==> config.mk <==
export PLATFORM = ihp-sg13g2
export DESIGN_NAME = floatp2fixedp_seq
export DESIGN_NICKNAME = d
export VERILOG_FILES = /design/src/rtl/floatp2fixedp_seq.sv
export SDC_FILE = /design/constraint.sdc
export NUM_CORES = 1
export LEC_CHECK = 0
export BUFFER_PORTS_ARGS = -buffer_cell sg13g2_buf_2
export CORE_UTILIZATION = 65
export CTS_CLUSTER_DIAMETER = 40
export DETAILED_ROUTE_END_ITERATION = 8
export GPL_TIMING_DRIVEN = 0
export PLACE_DENSITY = 0.87
export SETUP_SLACK_MARGIN = 0.15
export SYNTH_ARGS = -nofsm -noshare
export SYNTH_HDL_FRONTEND = slang
export SYNTH_SLANG_ARGS = --single-unit
==> constraint.sdc <==
create_clock -name clk -period 4.95 [get_ports clk]
set_input_delay 0.7425 -clock clk [delete_from_list [all_inputs] [get_ports clk]]
set_output_delay 0.7425 -clock clk [all_outputs]
set_load 0.1 [all_outputs]
==> src/rtl/floatp2fixedp_seq.sv <==
// floatp2fixedp_seq: sequential IEEE-754 single to signed Q16.16 converter.
// The significand is aligned by a 1-bit-per-cycle right shifter, then rounded
// to nearest-even. Out-of-range values saturate, and NaN is flagged.
// The unit holds one conversion at a time and accepts no new input until the
// current result has been taken.
module floatp2fixedp_seq (
  input  logic        clk,
  input  logic        rst,
  input  logic        in_valid,
  output logic        in_ready,
  input  logic [31:0] float32,
  output logic        out_valid,
  input  logic        out_ready,
  output logic [31:0] fixedq16,
  output logic        ovf,
  output logic        invalid,
  output logic        inexact
);

  typedef enum logic [1:0] {S_IDLE, S_ALIGN, S_ROUND, S_OUT} state_t;
  typedef enum logic [1:0] {C_NORM, C_SAT, C_NAN, C_ZERO} class_t;

  state_t             r_state;
  state_t             w_next;
  class_t             r_class;
  class_t             w_class;
  logic               r_sign;
  logic        [31:0] r_work;
  logic               r_guard;
  logic               r_sticky;
  logic        [4:0]  r_cnt;
  logic signed [31:0] r_fixed;
  logic               r_ovf;
  logic               r_inv;
  logic               r_inex;

  logic        [7:0]  w_exp;
  logic        [22:0] w_man;
  logic        [23:0] w_sig;
  logic        [31:0] w_work;
  logic        [4:0]  w_cnt;
  logic               w_sticky;
  logic               w_accept;
  logic        [31:0] w_mag;
  logic signed [31:0] w_res;

  // Round-to-nearest-even increment applied to the aligned magnitude.
  function automatic logic [31:0] f_round(input logic [31:0] work, input logic guard,
                                          input logic sticky);
    logic inc;
    inc = guard & (sticky | work[0]);
    return work + {31'd0, inc};
  endfunction

  // Saturated Q16.16 extreme for the given sign.
  function automatic logic signed [31:0] f_sat(input logic sign);
    return sign ? 32'sh8000_0000 : 32'sh7FFF_FFFF;
  endfunction

  assign w_exp    = float32[30:23];
  assign w_man    = float32[22:0];
  assign w_sig    = {1'b1, w_man};
  assign w_accept = in_valid && (r_state == S_IDLE);
  assign w_mag    = f_round(r_work, r_guard, r_sticky);
  assign w_res    = r_sign ? -$signed(w_mag) : $signed(w_mag);

  assign fixedq16 = r_fixed;
  assign ovf      = r_ovf;
  assign invalid  = r_inv;
  assign inexact  = r_inex;

  // Classify the incoming operand and pre-position the significand.
  always_comb begin
    w_class  = C_NORM;
    w_work   = {8'd0, w_sig};
    w_cnt    = 5'd0;
    w_sticky = 1'b0;
    if (w_exp == 8'hFF) begin
      w_class = (w_man != 23'd0) ? C_NAN : C_SAT;
    end else if (w_exp >= 8'd142) begin
      // -32768.0 is the one representable value at this exponent.
      if (float32[31] && (w_exp == 8'd142) && (w_man == 23'd0))
        w_work = 32'h8000_0000;
      else
        w_class = C_SAT;
    end else if (w_exp == 8'd0) begin
      w_class  = C_ZERO;
      w_sticky = (w_man != 23'd0);
    end else if (w_exp >= 8'd135) begin
      w_work = {8'd0, w_sig} << (w_exp - 8'd134);
    end else begin
      // Beyond 26 shifts the result is zero and only stickiness matters.
      w_cnt = (w_exp <= 8'd108) ? 5'd26 : 5'(8'd134 - w_exp);
    end
  end

  // Next-state and handshake outputs.
  always_comb begin
    w_next    = r_state;
    in_ready  = 1'b0;
    out_valid = 1'b0;
    case (r_state)
      S_IDLE: begin
        in_ready = 1'b1;
        if (in_valid) w_next = S_ALIGN;
      end
      S_ALIGN: if (r_cnt == 5'd0) w_next = S_ROUND;
      S_ROUND: w_next = S_OUT;
      S_OUT: begin
        out_valid = 1'b1;
        if (out_ready) w_next = S_IDLE;
      end
      default: w_next = S_IDLE;
    endcase
  end

  // State register.
  always_ff @(posedge clk) begin
    if (rst) r_state <= S_IDLE;
    else     r_state <= w_next;
  end

  // Load on accept, then shift right one bit per ALIGN cycle collecting guard/sticky.
  always_ff @(posedge clk) begin
    if (w_accept) begin
      r_sign   <= float32[31];
      r_class  <= w_class;
      r_work   <= w_work;
      r_cnt    <= w_cnt;
      r_guard  <= 1'b0;
      r_sticky <= w_sticky;
    end else if ((r_state == S_ALIGN) && (r_cnt != 5'd0)) begin
      r_work   <= r_work >> 1;
      r_guard  <= r_work[0];
      r_sticky <= r_sticky | r_guard;
      r_cnt    <= r_cnt - 5'd1;
    end
  end

  // Result registers: written in ROUND, held through OUT.
  always_ff @(posedge clk) begin
    if (rst) begin
      r_fixed <= '0;
      r_ovf   <= 1'b0;
      r_inv   <= 1'b0;
      r_inex  <= 1'b0;
    end else if (r_state == S_ROUND) begin
      r_ovf  <= 1'b0;
      r_inv  <= 1'b0;
      r_inex <= 1'b0;
      case (r_class)
        C_NORM: begin
          r_fixed <= w_res;
          r_inex  <= r_guard | r_sticky;
        end
        C_SAT: begin
          r_fixed <= f_sat(r_sign);
          r_ovf   <= 1'b1;
        end
        C_NAN: begin
          r_fixed <= 32'sh7FFF_FFFF;
          r_inv   <= 1'b1;
        end
        default: begin
          r_fixed <= '0;
          r_inex  <= r_sticky;
        end
      endcase
    end
  end

endmodule

==> flow_metrics.py, run 1 <==
metrics = {
    "global_routing": {
        "gr-total-overflow": 0,
        "number_of_antenna_violations_at_the_first_check_in_global_routing": 0,
        "grt_util_all_layers_pct": 13.7,
        "grt_pass1_vias": 7339,
        "grt_pass1_wl_um": 48900,
        "grt_max_degree": 17,
    },
    "cts": {
        "clock_insertion_delay_at_the_later_pin_of_the_skew_report_ns": 0.30,
        "ctsLongestPathBuffers": 2,
        "cts_root_buffer": "sg13g2_buf_8",
        "cts_tree": "built",
        "clock-sinks": 79,
        "clk_pin_slew_ns": 0.03,
        "post_cts.repair.setup_buffers": 0,
        "cts-buffers-inserted": 17,
        "post_cts_hold_buffer_count": 0,
        "postCtsResizedCells": 0,
        "htreeDepth": 4,
    },
    "finish": {
        "synthToLayoutAreaGrowth_pct": 18.6,
        "final.fill_count": 811,
        "fraction_of_final_layout_cells_with_drive_strength_greater_than_1_pct": 11.3,
        "final_cell_count_no_fill": 1128,
        "n_antenna_cell": 0,
        "design.final.nets": 1165,
    },
    "die": {
        "die_area_sq_um": 30600,
        "rows": 36,
        "io_pins": 73,
        "coreArea_sq_um": 19000,
        "n_tap_cell": 0,
        "floorplan.initialDensity_pct": 67.0,
        "floorplan.die.width_um": 175,
        "die_h_um": 175,
    },
    "setup_path": {
        "critical_path.cell_chain": "buf_1, buf_4, buf_1, nand3_1, a21oi_1, and3_1, buf_2, buf_1, buf_2, buf_1, a21oi_1, mux2_1",
        "cp-end-kind": "flip-flop",
        "r2r_end": "fixedq16[30]",
        "cp-start-kind": "primary input",
        "timing.critical_path.arrival_ns": 2.73,
        "r2r_slack_ns": 2.87,
        "worstReg2RegStart": "r_work[7]",
        "worst-r2r-cell-count": 12,
        "worst_path_most_repeated_cell": "sg13g2_buf_1",
        "worst-endpoint-required_ns": 5.12,
        "critical-path-slowest-cell": "sg13g2_buf_1",
        "critPathMaxStageDelay_ns": 0.27,
        "worstPathMaxFanout": 8,
        "setup.worst_path.class": "in -> reg",
    },
    "logic_synthesis": {
        "synthFlopType": "sg13g2_dfrbpq_1",
        "ys_seq_area_share_pct": 30.4,
        "synthCells": 904,
        "top_cell_type_s_share_of_synthesized_area_pct": 30.4,
        "synth_top_area_cell": "sg13g2_dfrbpq_1",
        "synth.top_cells.by_area": "sg13g2_dfrbpq_1 30%, sg13g2_a21oi_1 7.8%, sg13g2_mux2_1 7.1%, sg13g2_o21ai_1 5.5%, sg13g2_nor2_1 4.3%",
        "ys_warn_count": 1,
        "synthesis.area_per_instance_sq_um": 14.1,
        "mappedNetlistArea_sq_um": 12700,
        "synth.lib_cells_used.distinct": 37,
        "postSynthRegisterBits": 79,
    },
    "power": {
        "pwr_density_cell_nw_per_um2": 213,
        "vdd_drop_max_mv": 5.52,
        "leakagePower_uw": 0.346,
    },
    "routing": {
        "highest_routed_layer": "Metal5",
        "total_number_of_vias": 7709,
        "wl_um": 31100,
        "routed_wire_length_per_instance_um": 27.5,
        "routed_via_density": 6.83,
        "sum_of_metal3_wire_segment_lengths_after_detailed_routing_um": 12700,
        "metal2Wirelength_um": 14600,
        "drt-pass1-iter-count": 5,
        "final_antenna_net_count": 0,
        "metal4RoutedLength_um": 3720,
        "detailedRoute.firstIterationViolations": 784,
        "drc": 0,
    },
    "placed_design": {
        "dp_cells": 1110,
        "io_buffers": 63,
        "place_hpwl_um": 24600,
        "place.gp.congestion": 0.551,
    },
    "timing": {
        "report.final.slew_viol_count": 0,
        "tightest_slew_ns": 0.399,
        "maxSlewHeadroom_pct": 84.1,
        "grt_setup_unrepaired": "false",
        "clock.fmax_ghz": 0.390,
        "fin_crit_share_pct": 51.8,
        "layout_min_cycle_time_ns": 2.57,
        "final_setup_fails": 0,
        "pins_over_their_fanout_limit": 1,
        "setup_total_negative_slack_ns": 0,
        "skew_ns": 0.0131,
        "final_hold_violation_count": 0,
    },
    "run_status": {
        "run_status": "finished with violations",
        "failed_checks": "max-fanout violations",
    },
    "hold_path": {
        "min_from": "ovf",
        "hold_class": "reg -> reg",
        "whs_endpoint": "ovf",
        "whs_path_cells": 2,
    },
    "run": {
        "timing.max_cap.violations": 0,
    },
}
-- logic make-up after synthesis --
family	count (synthesis)	share of synthesized area (%)
other	1	0.0570
DFF	79	30.4
xor gates and xnor gates	42	4.79
AOI/OAI and AO/OA	251	19.8
and+or+nand+nor	340	24.2
muxes	63	11.0
buffers and inverters	128	9.70
-- report_power, final --
part	internal, uW	total (uW)	switching (uW)
Sequential	1120	1190	70.2
Combinational	541	1330	793
Clock	484	693	209
Total	2140	3210	1070
-- critical path: cells and delay by family --
kind                   cells  cell delay [ns]
multiplexers               1             0.15
AND/OR/NAND/NOR            2             0.38
buffers and inverters      7             1.08
AO/OA/AOI/OAI              2             0.38
-- state kept, by name, summed over array words and instances, names as in the netlist --
| signal | cells |
|---|---|
| fixedq16 | 32 |
| inexact | 1 |
| invalid | 1 |
| ovf | 1 |
| r_class | 2 |
| r_cnt | 5 |
| r_guard | 1 |
| r_sign | 1 |
| r_state | 2 |
| r_sticky | 1 |
| r_work | 32 |
-- synth_stat cells (19+ instances only) --
| library cell | n |
|---|---|
| sg13g2_a221oi_1 | 26 |
| sg13g2_nand2_1 | 61 |
| sg13g2_xnor2_1 | 33 |
| sg13g2_mux2_1 | 50 |
| sg13g2_nand3_1 | 32 |
| sg13g2_o21ai_1 | 77 |
| sg13g2_nor2_1 | 76 |
| sg13g2_a21oi_1 | 110 |
| sg13g2_and2_1 | 30 |
| sg13g2_dfrbpq_1 | 79 |
| sg13g2_nor3_1 | 33 |
| sg13g2_a22oi_1 | 19 |
| sg13g2_buf_1 | 74 |
-- per-stage QoR --
stage	worst slack (ns)	total power, uW	cell area [sq um]	util [%]	hold WS [ns]
2_1_floorplan	2.93	2170	13300	-	0.272
3_3_place_gp	2.66	2410	13900	73.0	0.287
3_5_place_dp	2.14	2490	14300	75.5	0.296
4_1_cts	2.44	3200	15100	79.5	0.305
5_1_grt	2.25	3380	15100	79.5	0.324
6_report	2.38	3210	15100	79.5	0.305
-- cells in the final DEF (no fill, tap or decap) --
| master | n |
|---|---|
| sg13g2_buf_4 | 7 |
| sg13g2_nor2_2 | 2 |
| sg13g2_nand3_1 | 32 |
| sg13g2_nand2_1 | 61 |
| sg13g2_buf_8 | 12 |
| sg13g2_mux4_1 | 13 |
| sg13g2_nor2_1 | 76 |
| sg13g2_a21oi_1 | 110 |
| sg13g2_a21o_1 | 17 |
| sg13g2_and2_1 | 30 |
| sg13g2_nand3b_1 | 9 |
| sg13g2_and3_1 | 8 |
| sg13g2_or4_1 | 5 |
| sg13g2_or2_1 | 15 |
| sg13g2_or2_2 | 1 |
| sg13g2_and4_1 | 3 |
| sg13g2_nor4_2 | 3 |
| sg13g2_nand2b_1 | 12 |
| sg13g2_buf_2 | 80 |
| sg13g2_nor3_1 | 33 |
| sg13g2_a21oi_2 | 2 |
| sg13g2_tiehi | 79 |
| sg13g2_nor4_1 | 14 |
| sg13g2_buf_1 | 139 |
| sg13g2_a22oi_1 | 19 |
| sg13g2_nor3_2 | 3 |
| sg13g2_mux2_1 | 50 |
| sg13g2_or3_1 | 7 |
| sg13g2_inv_1 | 18 |
| sg13g2_o21ai_1 | 77 |
| sg13g2_xnor2_1 | 33 |
| sg13g2_dfrbpq_1 | 79 |
| sg13g2_a221oi_1 | 26 |
| sg13g2_buf_16 | 18 |
| sg13g2_nand4_1 | 17 |
| sg13g2_nor2b_1 | 9 |
| sg13g2_xor2_1 | 9 |
-- layer usage --
| layer | GRT usage (%) | up-vias |
|---|---|---|
| Metal1 | - | 3659 |
| Metal2 | 36.6 | 3538 |
| Metal3 | 19.2 | 504 |
| Metal4 | 1.34 | 8 |
| Metal5 | 0 | - |
-- layout make-up --
| cell class | instances | area (sq um) | area share [%] |
|---|---|---|---|
| multi-input cells | 696 | 7630 | 50.5 |
| flip-flops and latches | 79 | 3870 | 25.6 |
| plain buffers | 111 | 1140 | 7.57 |
| repair buffers | 128 | 1040 | 6.91 |
| clock buffers | 17 | 749 | 4.96 |
| tie cells | 79 | 573 | 3.80 |
| inverters | 17 | 92.5 | 0.613 |
| clock inverters | 1 | 5.44 | 0.0360 |
-- worst max path at each step --
stage | start | to | slack, ns | cells after the start
after global placement | float32[25] | r_work[14] | 2.66 | 9
after floorplan | float32[24] | r_work[23] | 2.93 | 11
after detailed placement | float32[24] | r_work[25] | 2.14 | 12
after global routing | float32[24] | r_work[14] | 2.25 | 12
final | float32[24] | r_work[14] | 2.38 | 12
after CTS | float32[24] | r_work[14] | 2.44 | 12
Note: power is estimated with default switching activity, not from simulation.
==> run 2, diff against run 1 <==
CORE_UTILIZATION = 56   (was 65)
PLACE_DENSITY = 0.8   (was 0.87)
clock period = 2.2 ns   (was 4.95 ns; I/O delays follow)
==> run 2 against run 1 <==
Net effect: hold slack lost 0.074 ns; critical path type unchanged; largest power group unchanged; clock power grew 130%; clock-buffer cell count is the same; critical path depth is the same; worst setup slack lost 2.1 ns; highest routed layer unchanged; sequential cell count is the same; the flow still finishes with violations (max-fanout violations); design area grew 0.44%.
==> flow_metrics.py, run 2 (same netlist as run 1, synthesis figures left out) <==
metrics = {
    "die": {
        "floorplan.die.width_um": 186,
        "coreArea_sq_um": 22100,
        "n_tap_cell": 0,
        "die_h_um": 186,
        "floorplan.initialDensity_pct": 57.5,
        "die_area_sq_um": 34500,
        "rows": 39,
        "io_pins": 73,
    },
    "timing": {
        "grt_setup_unrepaired": "false",
        "maxSlewHeadroom_pct": 83.6,
        "skew_ns": 0.00827,
        "final_setup_fails": 0,
        "final_hold_violation_count": 0,
        "pins_over_their_fanout_limit": 1,
        "layout_min_cycle_time_ns": 1.95,
        "setup_total_negative_slack_ns": 0,
        "report.final.slew_viol_count": 0,
        "post-route-worst-setup-slack_ns": 0.251,
        "tightest_slew_ns": 0.411,
        "fin_crit_share_pct": 88.6,
        "clock.fmax_ghz": 0.513,
    },
    "cts": {
        "cts_root_buffer": "sg13g2_buf_8",
        "htreeDepth": 4,
        "clock_insertion_delay_at_the_later_pin_of_the_skew_report_ns": 0.30,
        "clock-sinks": 79,
        "cts_tree": "built",
        "clk_pin_slew_ns": 0.03,
        "cts-buffers-inserted": 17,
        "post_cts_hold_buffer_count": 0,
        "ctsLongestPathBuffers": 2,
    },
    "routing": {
        "total_number_of_vias": 7552,
        "drt-pass1-iter-count": 5,
        "wl_um": 30800,
        "routed_via_density": 6.66,
        "detailedRoute.firstIterationViolations": 709,
        "drc": 0,
        "final_antenna_net_count": 0,
        "routed_wire_length_per_instance_um": 27.2,
    },
    "setup_path": {
        "r2r_slack_ns": 0.25,
        "worstPathMaxFanout": 8,
        "timing.critical_path.arrival_ns": 2.11,
        "worst-r2r-cell-count": 11,
        "worst-endpoint-required_ns": 2.36,
        "r2r_end": "fixedq16[18]",
        "critical-path-slowest-cell": "sg13g2_mux4_1",
        "cp-start-kind": "primary input",
        "worstReg2RegStart": "r_work[3]",
        "cp-end-kind": "flip-flop",
        "critical_path.cell_chain": "buf_1, buf_4, buf_2, buf_2, buf_1, buf_1, buf_2, mux4_1, nand3_1, o21ai_1, nand3_1, o21ai_1",
        "critPathMaxStageDelay_ns": 0.24,
        "setup.worst_path.class": "in -> reg",
    },
    "global_routing": {
        "gr-total-overflow": 0,
        "number_of_antenna_violations_at_the_first_check_in_global_routing": 0,
        "grt_util_all_layers_pct": 12.1,
        "grt_pass1_wl_um": 47500,
        "grt_pass1_vias": 7178,
        "grt_max_degree": 17,
    },
    "power": {
        "power.clock.fraction_pct": 21.5,
        "power.internal_uw": 4830,
        "share_of_power_burned_in_combinational_logic_pct": 41.7,
        "switching_share_pct": 33.3,
        "pwr_density_cell_nw_per_um2": 478,
        "power.share.sequential_pct": 36.8,
        "leakagePower_uw": 0.522,
        "p_switching_uw": 2420,
        "vdd_drop_max_mv": 13.5,
    },
    "hold_path": {
        "whs_path_cells": 3,
        "min_from": "float32[31]",
        "hold_class": "in -> reg",
        "whs_endpoint": "r_sign",
    },
    "placed_design": {
        "io_buffers": 63,
        "place_hpwl_um": 25000,
        "place.gp.congestion": 0.524,
        "place_ws_ns": -0.235,
        "post_placement_cell_area_sq_um": 14300,
    },
    "finish": {
        "mostFrequentLayoutCell": "sg13g2_buf_1",
        "layout.core_utilization_pct": 68.5,
        "n_antenna_cell": 0,
        "most-common-layout-cells": "136 x sg13g2_buf_1, 110 x sg13g2_a21oi_1, 89 x sg13g2_buf_2, 79 x sg13g2_dfrbpq_1, 79 x sg13g2_tiehi",
        "design_area_sq_um": 15200,
        "synthToLayoutAreaGrowth_pct": 19.1,
        "fraction_of_final_layout_cells_with_drive_strength_greater_than_1_pct": 12.2,
        "design.final.nets": 1171,
    },
    "run": {
        "timing.max_cap.violations": 0,
    },
    "run_status": {
        "run_status": "finished with violations",
        "failed_checks": "max-fanout violations",
    },
}
-- run 2: worst max-delay path by stage --
| stage | cells after the start | from | to | slack, ns |
|---|---|---|---|---|
| 2_1_floorplan | 11 | float32[24] | r_work[23] | 0.59 |
| 3_3_place_gp | 9 | float32[24] | r_work[25] | 0.32 |
| 3_5_place_dp | 12 | float32[24] | r_work[25] | -0.23 |
| 4_1_cts | 12 | r_work[7] | fixedq16[31] | 0.16 |
| 5_1_grt | 13 | r_guard | fixedq16[29] | 0.15 |
| 6_report | 12 | float32[24] | r_work[25] | 0.25 |
-- run 2: repair_timing --
item,4_1_cts,5_1_grt
pin swaps,0,8
endpoints found under the setup margin,3,17
endpoints found under the hold margin,0,0
resized for setup,2,8
setup buffers,0,6
-- run 2: final cells by class --
class                           count  area (sq um)
Multi-Input combinational cell    696          7630
Buffer                            111          1140
Tie cell                           79           573
Timing Repair Buffer              134          1100
Inverter                           17          92.5
Sequential cell                    79          3870
Clock buffer                       17           749
Fill cell                        1134          6980
Clock inverter                      1          5.44
-- run 2: metal layers --
layer   vias up  track usage (%)  wire length [um]
Metal2     3471             30.7             15000
Metal1     3677                -                 -
Metal3      396             18.1             13100
Metal5        -                0                28
Metal4        8            0.898              2670
-- run 2: metrics by stage --
step           power (uW)  hold WS [ns]  std cells
2_1_floorplan        4890         0.272        982
5_1_grt              7620         0.226       1134
3_5_place_dp         5630         0.293       1110
6_report             7250         0.231       1134
4_1_cts              7210         0.212       1128
3_3_place_gp         5450         0.286       1045
-- run 2: power groups by stage --
stage | clock (uW) | combinational (uW) | sequential [uW]
2_1_floorplan | 0 | 2000 | 2890
4_1_cts | 1580 | 2970 | 2670
3_3_place_gp | 0 | 2780 | 2670
6_report | 1560 | 3020 | 2670
3_5_place_dp | 0 | 2940 | 2680
5_1_grt | 1630 | 3290 | 2700
-- run 2: worst max-delay path, delay by kind of cell --
kind	cells	cell delay [ns]
buffers and inverters	7	1.15
muxes	1	0.24
and+or+nand+nor	2	0.24
AOI/OAI and AO/OA	2	0.15
==> run 3, diff against run 2 <==
CELL_PAD_IN_SITES_DETAIL_PLACEMENT = 0   (was unset)
CELL_PAD_IN_SITES_GLOBAL_PLACEMENT = 1   (was unset)
CORE_UTILIZATION = 30   (was 56)
PLACE_DENSITY = unset   (was 0.8)
PLACE_DENSITY_LB_ADDON = 0.1   (was unset)
==> run 3 against run 2 <==
Net effect: register-to-register slack barely moved; critical endpoint is now fixedq16[30]; clock-buffer cell count did not move; wire length rose by 17%; non-clock buffer count fell by 2; design area rose by 0.20%; clock power barely moved; sequential share of layout area fell by 0.052 points; sequential power barely moved; largest power group unchanged; the flow still finishes with violations (max-fanout violations); hold slack barely moved; total power rose by 1.5%; cell count fell by 0.18%.
==> flow_metrics.py, run 3 (same netlist as run 1, synthesis figures left out) <==
metrics = {
    "routing": {
        "wl_um": 36200,
        "metal4RoutedLength_um": 1060,
        "drc": 0,
        "final_antenna_net_count": 0,
        "drt-pass1-iter-count": 5,
        "sum_of_metal3_wire_segment_lengths_after_detailed_routing_um": 16100,
        "routed_via_density": 6.29,
        "metal2Wirelength_um": 19000,
        "detailedRoute.firstIterationViolations": 525,
        "routed_wire_length_per_instance_um": 32.0,
        "total_number_of_vias": 7125,
    },
    "run": {
        "timing.max_cap.violations": 0,
    },
    "global_routing": {
        "grt_util_all_layers_pct": 8.34,
        "grt_pass1_vias": 7455,
        "grt_max_degree": 17,
        "gr-total-overflow": 0,
        "grt_pass1_wl_um": 54000,
        "number_of_antenna_violations_at_the_first_check_in_global_routing": 0,
    },
    "cts": {
        "cts-buffers-inserted": 17,
        "clock_insertion_delay_at_the_later_pin_of_the_skew_report_ns": 0.31,
        "cts_tree": "built",
        "ctsLongestPathBuffers": 2,
        "htreeDepth": 4,
        "clk_pin_slew_ns": 0.03,
        "clock-sinks": 79,
        "post_cts_hold_buffer_count": 0,
        "cts_root_buffer": "sg13g2_buf_8",
    },
    "placed_design": {
        "post_placement_cell_area_sq_um": 14300,
        "place_hpwl_um": 30200,
        "io_buffers": 63,
        "place.gp.congestion": 0.507,
    },
    "power": {
        "vdd_drop_max_mv": 11.3,
        "p_switching_uw": 2510,
        "power.clock.fraction_pct": 21.4,
        "share_of_power_burned_in_combinational_logic_pct": 42.3,
        "power.share.sequential_pct": 36.2,
        "leakagePower_uw": 1.73,
        "power.internal_uw": 4850,
        "switching_share_pct": 34.1,
        "pwr_density_cell_nw_per_um2": 484,
    },
    "timing": {
        "final_setup_fails": 0,
        "skew_ns": 0.0135,
        "layout_min_cycle_time_ns": 1.95,
        "grt_setup_unrepaired": "false",
        "final_hold_violation_count": 0,
        "tightest_slew_ns": 0.447,
        "fin_crit_share_pct": 88.8,
        "clock.fmax_ghz": 0.512,
        "report.final.slew_viol_count": 0,
        "maxSlewHeadroom_pct": 82.2,
        "final.hold.worst_slack_ns": 0.231,
        "pins_over_their_fanout_limit": 1,
    },
    "setup_path": {
        "worst-endpoint-required_ns": 2.37,
        "worstPathMaxFanout": 8,
        "cp-start-kind": "flip-flop",
        "setup.worst_path.class": "reg -> reg",
        "timing.critical_path.arrival_ns": 2.13,
        "cp-end-kind": "flip-flop",
    },
    "finish": {
        "synthToLayoutAreaGrowth_pct": 19.3,
        "final.fill_count": 2836,
        "mostFrequentLayoutCell": "sg13g2_buf_1",
        "design_area_sq_um": 15200,
        "n_antenna_cell": 0,
        "most-common-layout-cells": "129 x sg13g2_buf_1, 108 x sg13g2_a21oi_1, 93 x sg13g2_buf_2, 79 x sg13g2_dfrbpq_1, 79 x sg13g2_tiehi",
        "fraction_of_final_layout_cells_with_drive_strength_greater_than_1_pct": 13.0,
        "design.final.nets": 1169,
    },
    "die": {
        "die_area_sq_um": 58100,
        "io_pins": 73,
        "rows": 54,
        "floorplan.initialDensity_pct": 30.4,
        "n_tap_cell": 0,
        "die_h_um": 241,
        "coreArea_sq_um": 41900,
        "floorplan.die.width_um": 241,
    },
    "hold_path": {
        "hold_class": "in -> reg",
    },
    "run_status": {
        "run_status": "finished with violations",
        "failed_checks": "max-fanout violations",
    },
}
-- run 3: critical path: stages, from the launching register on --
cell	delay, ns
sg13g2_dfrbpq_1	0.17
sg13g2_buf_4	0.09
sg13g2_buf_1	0.16
sg13g2_nand4_1	0.21
sg13g2_or4_1	0.25
sg13g2_buf_4	0.10
sg13g2_mux2_1	0.13
sg13g2_buf_4	0.08
sg13g2_buf_1	0.14
sg13g2_a21o_1	0.15
sg13g2_a21oi_2	0.14
sg13g2_a21oi_1	0.12
sg13g2_nor3_2	0.10
-- run 3: per-stage QoR --
stage | cells | power (uW) | setup TNS, ns | utilization (%) | setup WS (ns)
after floorplan | 982 | 4890 | 0 | - | 0.591
after global placement | 1045 | 5640 | 0 | 33.1 | 0.202
after detailed placement | 1110 | 5760 | -3.82 | 34.2 | -0.361
after CTS | 1130 | 7390 | 0 | 36.1 | 0.169
after global routing | 1132 | 7810 | 0 | 36.2 | 0.152
final | 1132 | 7360 | 0 | 36.2 | 0.247
-- run 3: worst paths after layout --
kind                            depth (start not counted)         from      endpoint  slack (ns)
worst max-delay path                                   12   r_work[12]  fixedq16[30]        0.25
worst min-delay path                                    3  float32[31]        r_sign        0.23
worst min register to register                          2     r_cnt[4]      r_cnt[4]        0.30
worst max register to register                         12   r_work[12]  fixedq16[30]        0.25
-- run 3: routing by layer --
layer / global-route usage (%) / part of all wire, %
Metal5: 0 / 0
Metal4: 0.0677 / 2.9
Metal3: 13.2 / 45
Metal2: 20.9 / 52
-- run 3: area by class of cell --
| class | count | area (sq um) | share of cell area (%) |
|---|---|---|---|
| clock buffer | 17 | 749 | 4.93 |
| inverter | 17 | 92.5 | 0.609 |
| multi-input combinational | 696 | 7650 | 50.4 |
| tie | 79 | 573 | 3.77 |
| timing repair buffer | 132 | 1110 | 7.32 |
| buffer | 111 | 1140 | 7.52 |
| clock inverter | 1 | 5.44 | 0.0358 |
| sequential | 79 | 3870 | 25.5 |
-- run 3: power groups by stage --
| stage | registers [uW] | logic (uW) | clock network, uW |
|---|---|---|---|
| 6_report | 2670 | 3120 | 1580 |
| 5_1_grt | 2690 | 3440 | 1670 |
| 4_1_cts | 2670 | 3110 | 1610 |
| 3_5_place_dp | 2680 | 3080 | 0 |
| 3_3_place_gp | 2680 | 2960 | 0 |
| 2_1_floorplan | 2890 | 2000 | 0 |
-- run 3: what timing repair did --
item,in CTS,in global routing
pin swaps,2,3
gates resized for setup,3,15
hold endpoints to repair,0,0
setup buffers,2,2
endpoints found under the setup margin,14,32
